$ cat src/rtl/cd_bcd7seg_pkg.sv
// Shared constants for the BCD-to-7-segment decoder: segment bit positions and glyph patterns.
// Glyphs are stored with bit SEG_A in the LSB, i.e. {g,f,e,d,c,b,a}, active-high.
package cd_bcd7seg_pkg;

  localparam int SEG_A = 0;
  localparam int SEG_B = 1;
  localparam int SEG_C = 2;
  localparam int SEG_D = 3;
  localparam int SEG_E = 4;
  localparam int SEG_F = 5;
  localparam int SEG_G = 6;

  localparam int STYLE_EQN = 0;
  localparam int STYLE_TBL = 1;

  typedef logic [6:0] seg_t;

  localparam seg_t GLYPH_0     = 7'b0111111;
  localparam seg_t GLYPH_1     = 7'b0000110;
  localparam seg_t GLYPH_2     = 7'b1011011;
  localparam seg_t GLYPH_3     = 7'b1001111;
  localparam seg_t GLYPH_4     = 7'b1100110;
  localparam seg_t GLYPH_5     = 7'b1101101;
  localparam seg_t GLYPH_6     = 7'b1111101;
  localparam seg_t GLYPH_7     = 7'b0000111;
  localparam seg_t GLYPH_8     = 7'b1111111;
  localparam seg_t GLYPH_9     = 7'b1101111;
  localparam seg_t GLYPH_A     = 7'b1110111;
  localparam seg_t GLYPH_B     = 7'b1111100;
  localparam seg_t GLYPH_C     = 7'b0111001;
  localparam seg_t GLYPH_D     = 7'b1011110;
  localparam seg_t GLYPH_E     = 7'b1111001;
  localparam seg_t GLYPH_F     = 7'b1110001;
  localparam seg_t GLYPH_BLANK = 7'b0000000;

  localparam logic [3:0] BCD_MAX = 4'd9;

endpackage

$ cat src/rtl/cd_bcd7seg_dec.sv
// Combinational 4-bit code to active-high segment decoder; STYLE selects equations (0) or a table (1).
// Macro CD_BCD7SEG_HEX_EN makes codes 10..15 show hex glyphs instead of blanking.
module cd_bcd7seg_dec
  import cd_bcd7seg_pkg::*;
#(
  parameter int STYLE = STYLE_EQN
) (
  input  logic [3:0] code_i,
  output seg_t       seg_o
);

  generate
    if (STYLE == STYLE_EQN) begin : g_eqn
      logic d3, d2, d1, d0;
      seg_t lo, hi;

      assign {d3, d2, d1, d0} = code_i;

      // Codes 0..7 and 8..15 are minimised separately, then selected by the MSB.
      always_comb begin
        lo[SEG_A] = d1 | (d2 & d0) | (~d2 & ~d0);
        lo[SEG_B] = ~d2 | (~d1 & ~d0) | (d1 & d0);
        lo[SEG_C] = d2 | ~d1 | d0;
        lo[SEG_D] = (~d2 & ~d0) | (~d2 & d1) | (d1 & ~d0) | (d2 & ~d1 & d0);
        lo[SEG_E] = ~d0 & (~d2 | d1);
        lo[SEG_F] = (~d1 & ~d0) | (d2 & ~d1) | (d2 & ~d0);
        lo[SEG_G] = (~d2 & d1) | (d2 & ~d1) | (d1 & ~d0);
`ifdef CD_BCD7SEG_HEX_EN
        hi[SEG_A] = ~d0 | (d1 & d2) | (~d1 & ~d2);
        hi[SEG_B] = (~d2 & ~d1) | (~d2 & ~d0) | (d2 & ~d1 & d0);
        hi[SEG_C] = ~d2 | (~d1 & d0);
        hi[SEG_D] = ~d1 | (~d2 & d0) | (d2 & ~d0);
        hi[SEG_E] = d2 | d1 | ~d0;
        hi[SEG_F] = ~d2 | d1 | ~d0;
        hi[SEG_G] = ~d2 | d1 | d0;
`else
        hi[SEG_A] = ~d2 & ~d1;
        hi[SEG_B] = ~d2 & ~d1;
        hi[SEG_C] = ~d2 & ~d1;
        hi[SEG_D] = ~d2 & ~d1;
        hi[SEG_E] = ~d2 & ~d1 & ~d0;
        hi[SEG_F] = ~d2 & ~d1;
        hi[SEG_G] = ~d2 & ~d1;
`endif
      end

      assign seg_o = d3 ? hi : lo;
    end else begin : g_tbl
      always_comb begin
        // NOTE: a default is assigned before the case so every path drives seg_o and no latch is inferred.
        seg_o = GLYPH_BLANK;
        case (code_i)
          4'd0:  seg_o = GLYPH_0;
          4'd1:  seg_o = GLYPH_1;
          4'd2:  seg_o = GLYPH_2;
          4'd3:  seg_o = GLYPH_3;
          4'd4:  seg_o = GLYPH_4;
          4'd5:  seg_o = GLYPH_5;
          4'd6:  seg_o = GLYPH_6;
          4'd7:  seg_o = GLYPH_7;
          4'd8:  seg_o = GLYPH_8;
          4'd9:  seg_o = GLYPH_9;
`ifdef CD_BCD7SEG_HEX_EN
          4'd10: seg_o = GLYPH_A;
          4'd11: seg_o = GLYPH_B;
          4'd12: seg_o = GLYPH_C;
          4'd13: seg_o = GLYPH_D;
          4'd14: seg_o = GLYPH_E;
          4'd15: seg_o = GLYPH_F;
`endif
          default: seg_o = GLYPH_BLANK;
        endcase
      end
    end
  endgenerate

endmodule

$ cat src/rtl/cd_bcd7seg.sv
// Registered BCD-to-7-segment driver with cross-checked equation and table decoders.
// Macro CD_BCD7SEG_HEX_EN enables hex glyphs for codes 10..15 (otherwise they blank).
module cd_bcd7seg
  import cd_bcd7seg_pkg::*;
#(
  parameter bit SEG_ACTIVE_LOW = 1'b0
) (
  input  logic       clk,
  input  logic       rst_n,
  input  logic       en,
  input  logic       D,
  input  logic       C,
  input  logic       B,
  input  logic       A,
  output logic       ya,
  output logic       yb,
  output logic       yc,
  output logic       yd,
  output logic       ye,
  output logic       yf,
  output logic       yg,
  output logic [6:0] eq,
  output logic       invalid
);

  localparam seg_t SEG_OFF = {7{SEG_ACTIVE_LOW}};

  logic [3:0] code;
  seg_t       seg_eqn, seg_tbl;
  seg_t       seg_d, seg_q;
  logic [6:0] eq_d, eq_q;
  logic       invalid_d, invalid_q;

  assign code = {D, C, B, A};

  cd_bcd7seg_dec #(.STYLE(STYLE_EQN)) u_dec_eqn (.code_i(code), .seg_o(seg_eqn));
  cd_bcd7seg_dec #(.STYLE(STYLE_TBL)) u_dec_tbl (.code_i(code), .seg_o(seg_tbl));

  assign seg_d     = SEG_ACTIVE_LOW ? ~seg_tbl : seg_tbl;
  assign eq_d      = ~(seg_eqn ^ seg_tbl);
  assign invalid_d = (code > BCD_MAX);

  // Reset outranks enable, so a capture coinciding with reset is dropped.
  always_ff @(posedge clk) begin
    // NOTE: non-blocking assignments keep every register sampling pre-edge values.
    if (!rst_n) begin
      seg_q     <= SEG_OFF;
      eq_q      <= '1;
      invalid_q <= 1'b0;
    end else if (en) begin
      seg_q     <= seg_d;
      eq_q      <= eq_d;
      invalid_q <= invalid_d;
    end
  end

  assign ya      = seg_q[SEG_A];
  assign yb      = seg_q[SEG_B];
  assign yc      = seg_q[SEG_C];
  assign yd      = seg_q[SEG_D];
  assign ye      = seg_q[SEG_E];
  assign yf      = seg_q[SEG_F];
  assign yg      = seg_q[SEG_G];
  assign eq      = eq_q;
  assign invalid = invalid_q;

endmodule

$ cat config.mk
export PLATFORM = asap7
export DESIGN_NAME = cd_bcd7seg
export DESIGN_NICKNAME = d
export VERILOG_FILES = /design/src/rtl/cd_bcd7seg_pkg.sv /design/src/rtl/cd_bcd7seg_dec.sv /design/src/rtl/cd_bcd7seg.sv
export SDC_FILE = /design/constraint.sdc
export NUM_CORES = 1
export LEC_CHECK = 0
export BUFFER_PORTS_ARGS = -buffer_cell BUFx2_ASAP7_75t_R
export CORE_ASPECT_RATIO = 1.1
export CORE_MARGIN = 2
export CORE_UTILIZATION = 50
export CORNER = WC
export CTS_CLUSTER_DIAMETER = 30
export DETAILED_ROUTE_END_ITERATION = 10
export PLACE_DENSITY = 0.8
export SETUP_SLACK_MARGIN = 50.0
export SLEW_MARGIN = 20
export SYNTH_ARGS = -nofsm -noshare
export SYNTH_HDL_FRONTEND = slang
export SYNTH_HIERARCHICAL = 1
export SYNTH_MINIMUM_KEEP_SIZE = 0
export SYNTH_SLANG_ARGS = --single-unit
export TNS_END_PERCENT = 5
$ cat constraint.sdc
# times in ps, capacitances in fF
create_clock -name clk -period 280 [get_ports clk]
set_clock_uncertainty 5 [all_clocks]
set_input_delay 28 -clock clk [delete_from_list [all_inputs] [get_ports clk]]
set_output_delay 28 -clock clk [all_outputs]
set_load 5 [all_outputs]
==> impl_metrics.json, run 1 <==
{
  "outcome": "finished, final reports clean",
  "synth_top_area_cell": "DFFHQNx1",
  "avgSynthCellArea_um2": 0.116,
  "portBuffers": 21,
  "vdd.ir_drop.worst_v": 0.00466,
  "fillerInstances": 164,
  "grtUsageTotal_pct": 3.58,
  "synth_xor_area_share_pct": 7.33,
  "fin_crit_sh_pct": 86.8,
  "drv_slew": 0,
  "syn_area_um2": 15.3,
  "synth_adder_area_share_pct": 0,
  "worst_pin_slew_ps": 111,
  "ys_ff_latch": 15,
  "stdcell_area_um2": 19.5,
  "final-setup-viol-count": 0,
  "synth_warnings": 34,
  "synth_top_area_share_pct": 28.6,
  "p_leak_nw": 233,
  "wl_m4_um": 14,
  "yosys.area_share.simple_pct": 21.0,
  "cts_root_buf": "BUFx2",
  "start_util_pct": 54.7,
  "grt_pass1_vias": 1052,
  "path_class": "reg -> out",
  "hp-class": "in -> reg",
  "clock_latency_ps": 62,
  "ys_top_cells_by_area": "DFFHQNx1, OA21x2, AO21x1",
  "worst_path_max_delay_cell": "DFFHQNx1",
  "grtUsagem2_pct": 7.94,
  "fin_crit_ps": 243,
  "die_x_um": 9.28,
  "cp-start-kind": "flip-flop",
  "cts_max_level": 1,
  "drc": 0,
  "core_um2": 28.0,
  "use_m4_pct": 0.794,
  "routedWlPerCell_um": 1.20,
  "die_area_um2": 90.9,
  "gr-total-overflow": 0,
  "first_iter_violations": 25,
  "areaGrowthSynthToFinish_pct": 27.2,
  "path_buf_inv": 2,
  "place_area_um2": 17.9,
  "syn_inst": 132,
  "wl_m3_um": 129,
  "grt_util_m3_pct": 6.86,
  "cts.sinks": 15,
  "routed_wl_um": 260,
  "syn_nets": 139,
  "drtAntennaViolNets": 0,
  "slew_headroom_pct": 65.3,
  "hold_viol_final": 0,
  "max_freq_ghz": 4.12,
  "synth_seq_area_share_pct": 28.6,
  "yosysUniqueCellTypes": 23,
  "ctsLongestPathBuffers": 2,
  "whs_ps": 23.2,
  "critPathMaxStageDelay_ps": 89,
  "synth_comb_area_leader": "compound AO/OA/AOI/OAI gates",
  "wl_m2_um": 105,
  "crit_arrival_ps": 210,
  "crit_fanout": 2,
  "n_antenna_cell": 0,
  "grt_max_degree": 19,
  "crit_family": "flip-flops",
  "cts_tree": "built",
  "place.gp.congestion": 0.485,
  "rows": 20,
  "nNetsFinal": 185,
  "first_pass_iters": 2,
  "numCtsBuffers": 3,
  "vias": 1164,
  "cp_cell_sequence": "INVx1, BUFx3",
  "die_y_um": 9.80,
  "critPathCaptureType": "primary output",
  "cap_violations": 0,
  "drt-vias-per-instance": 5.36,
  "powerDensity_mw_per_mm2": 6940,
  "dp_hpwl_um": 207,
  "io_pins": 22,
  "crit_required_ps": 247,
  "drive_gt1_share_pct": 53.7,
  "rsz0062_at_grt": "true",
  "grt_first_pass_wirelength_um": 445,
  "synth_compound_area_share_pct": 27.5,
  "grt-busiest-layer": "M2",
  "clk_pin_slew_worst_paths_ps": 40
}
==> report_power, final <==
| group | leakage, nW | total, W | internal [W] | switching [W] |
|---|---|---|---|---|
| combinational | 185 | 0.0000530 | 0.0000274 | 0.0000255 |
| clock | 3.77 | 0.0000260 | 0.0000113 | 0.0000148 |
| sequential | 44.9 | 0.0000562 | 0.0000543 | 0.00000181 |
| total | 233 | 0.000135 | 0.0000930 | 0.0000420 |
==> stage by stage <==
step                std cells  setup slack (ps)  TNS (ps)  total power [W]  utilization [%]
floorplan                 132              4.03         0        0.0000991                -
global placement          198             -22.2      -136         0.000106             63.9
detailed placement        198             -28.6      -189         0.000106             63.9
CTS                       217              40.1         0         0.000136             69.6
global route              217              26.0         0         0.000140             69.6
finish                    217              37.1         0         0.000135             69.6
==> worst register-to-register path, stage delays in order, from the launching register on <==
cell	delay, ps
DFFHQNx1	86
BUFx2	38
OAI21x1	18
AO21x1	31
==> area by class of cell <==
cell class | count | area, um2 | share of cell area (%)
inverter | 22 | 1.01 | 5.16
timing repair buffer | 52 | 4.08 | 21.0
sequential | 15 | 4.37 | 22.5
clock buffer | 4 | 0.292 | 1.50
multi-input combinational | 84 | 8.56 | 43.9
tap | 40 | 1.17 | 5.99
==> worst paths after layout <==
kind                            depth (start not counted)               endpoint               start  slack (ps)
worst min-delay path                                    2  seg_q[0]$_SDFFE_PN0P_               rst_n          23
worst max register to register                          3     eq[3]$_SDFFE_PN1P_  eq[3]$_SDFFE_PN1P_          86
worst max-delay path                                    2                  eq[6]  eq[6]$_SDFFE_PN1P_          37
worst min register to register                          3     eq[1]$_SDFFE_PN1P_  eq[1]$_SDFFE_PN1P_         119
==> layer usage <==
metal  up-vias  share of wire, %
M7           -                 0
M6           0                 0
M5           0               3.8
M4          10               5.4
M3          44                50
M2         599                40
M1         511                 -
==> synthesized netlist by cell type, drive strengths merged <==
cell type and n:
INV 22, DFFHQN 15, AO21 14, OA21 13, BUF 11, NOR2 10
AND2 8, OAI21 8, XNOR2 7, AND3 5, NAND2 5, OA211 4
OR3 4, OR2 2, OR4 2, AOI21 1, AOI22 1
==> registers in the layout, indices dropped and copies added, names as in the netlist <==
register	flops
seg_q	7
invalid	1
eq	7
==> kinds of logic after synthesis <==
kind of cell | after synthesis
buffers and inverters | 33
XOR/XNOR | 7
AO/OA/AOI/OAI | 41
AND/OR/NAND/NOR | 36
flip-flops | 15
==> cells in the final DEF, fill, tap and decap left out <==
master,Yosys,final
INVx2,1,1
INVx1,20,20
AND3x2,1,1
OAI21x1,8,8
AOI22x1,1,1
AOI21x1,1,1
OA211x2,4,4
BUFx2,2,40
OR3x1,4,4
AO21x1,14,14
DFFHQNx1,15,15
AND2x2,8,8
NAND2x1,5,5
OA21x2,13,13
INVx3,1,1
OR4x2,2,2
BUFx6f,7,1
NOR2x1,10,10
BUFx3,1,15
XNOR2x2,7,7
OR2x2,2,2
AND3x1,4,4
==> what timing repair did <==
action | in CTS | in global routing
endpoints found under the setup margin | 18 | 21
setup buffers | 15 | 0
pin swaps | 0 | 0
hold buffers | 0 | 0
resized for setup | 15 | 0
gates cloned | 0 | 0
Power figures use the tool's default switching activity.
==> inputs of run 2 (changes only) <==
- REMOVE_ABC_BUFFERS: not set -> 1
==> run 2 against run 1 <==
  * Maximum frequency barely moved
  * Core utilization rose by 0.57 points
  * Via count shrank 3.9%
  * Largest cell class unchanged
  * Critical endpoint is now ya
  * Flip-flop and latch count stayed put
  * First-iteration DRC count rose by 12%
  * Final cell count is 0.46% lower
  * Non-clock buffer count fell by 1
  * Highest routed layer unchanged
  * Wire length up 1.9%
  * Die area stayed put
  * Clock power is 40% higher
==> impl_metrics.json, run 2 (synthesis results as in run 1) <==
{
  "crit_arrival_ps": 210,
  "rsz0062_at_grt": "true",
  "cp-start-kind": "flip-flop",
  "portBuffers": 21,
  "grt_pass1_vias": 1090,
  "cts_max_level": 1,
  "routed_wl_um": 265,
  "outcome": "finished, final reports clean",
  "path_class": "reg -> out",
  "fin_crit_ps": 243,
  "holdBufCountCts": 0,
  "nNetsFinal": 184,
  "drt-vias-per-instance": 5.18,
  "clk_pin_slew_worst_paths_ps": 44,
  "cap_violations": 0,
  "finalNonFillerCells": 216,
  "numCtsBuffers": 3,
  "fillerInstances": 154,
  "max_freq_ghz": 4.12,
  "gr-total-overflow": 0,
  "ctsLongestPathBuffers": 2,
  "rr_worst_depth": 3,
  "grt_max_degree": 22,
  "die_area_um2": 90.9,
  "place.gp.congestion": 0.488,
  "hp-start": "rst_n",
  "grtUsageTotal_pct": 3.65,
  "cts_root_buf": "BUFx2",
  "first_iter_violations": 28,
  "worstReg2RegEnd": "seg_q[2]$_SDFFE_PN0P_",
  "fin_crit_sh_pct": 86.7,
  "first_pass_iters": 2,
  "worst_pin_slew_ps": 126,
  "dpl.cell_count": 197,
  "fin_util_pct": 70.2,
  "fin_setup_tns_ps": 0,
  "final_common_cell": "BUFx2",
  "powerDensity_mw_per_mm2": 7430,
  "core_um2": 28.0,
  "grt_first_pass_wirelength_um": 451,
  "rows": 20,
  "totalPowerFinal_w": 0.000146,
  "final-setup-viol-count": 0,
  "rrSetupSlack_ps": 85,
  "die_y_um": 9.80,
  "routedWlPerCell_um": 1.23,
  "startpoint": "seg_q[0]$_SDFFE_PN0P_",
  "start_util_pct": 54.7,
  "whs_ps": 21.9,
  "vdd.ir_drop.worst_v": 0.00493,
  "r2r_start": "seg_q[2]$_SDFFE_PN0P_",
  "crit_required_ps": 247,
  "drive_gt1_share_pct": 53.4,
  "drv_slew": 0,
  "areaGrowthSynthToFinish_pct": 28.3,
  "endpoint": "ya",
  "cts.sinks": 15,
  "hold_viol_final": 0,
  "hp-class": "in -> reg",
  "drtAntennaViolNets": 0,
  "critPathCaptureType": "primary output",
  "p_leak_nw": 239,
  "mostFrequentLayoutCells": "BUFx2, INVx1, BUFx3, DFFHQNx1, AO21x1",
  "io_pins": 22,
  "clock_latency_ps": 63,
  "dp_hpwl_um": 210,
  "crit_fanout": 2,
  "die_x_um": 9.28,
  "n_antenna_cell": 0,
  "slew_headroom_pct": 60.7,
  "vias": 1119,
  "cts_tree": "built",
  "drc": 0
}
[run 2: routing by layer]
metal  global-route usage, %  vias to the layer above  part of all wire [%]  routed length [um]
M1                         -                      509                     -                   -
M2                      7.24                      559                    41                 109
M3                      7.38                       38                    48                 126
M4                      1.01                       13                   5.7                  15
M5                      2.03                        0                   4.5                  12
M6                         0                        0                     0                   0
M7                         0                        -                     0                   0
[run 2: worst min-delay path by stage]
| stage | endpoint | slack [ps] | depth (start not counted) |
|---|---|---|---|
| after floorplan | invalid$_SDFFE_PN0P_ | 28 | 1 |
| after global placement | seg_q[0]$_SDFFE_PN0P_ | 96 | 2 |
| after detailed placement | invalid$_SDFFE_PN0P_ | 98 | 2 |
| after CTS | invalid$_SDFFE_PN0P_ | 20 | 2 |
| after global routing | invalid$_SDFFE_PN0P_ | 22 | 2 |
| final | invalid$_SDFFE_PN0P_ | 22 | 2 |
[run 2: through the flow]
step	cell area, um2	worst slack (ps)
floorplan	13.9	38.9
global placement	17.9	-21.6
detailed placement	17.9	-27.6
CTS	19.6	35.6
global route	19.6	25.9
finish	19.6	37.2
[run 2: power by group]
| part | internal [W] | switching [W] |
|---|---|---|
| Sequential | 0.0000543 | 0.00000186 |
| Clock | 0.0000203 | 0.0000161 |
| Combinational | 0.0000276 | 0.0000255 |
[run 2: area by class of cell]
cell class	instances	area, um2	share of cell area (%)
multi-input cells	84	8.56	43.6
inverters	22	1.01	5.12
flip-flops and latches	15	4.37	22.3
repair buffers	51	4.11	20.9
clock buffers	4	0.423	2.15
well taps	40	1.17	5.94
[run 2: timing repair]
item / CTS / global route
gates resized for setup: 15 / 0
setup endpoints to repair: 17 / 22
endpoints found under the hold margin: 0 / 0
setup buffers: 15 / 0
[run 2: worst max-delay path, cell delays in order, from the launching register on]
cell,delay (ps)
DFFHQNx1,90
INVx1,19
BUFx3,36
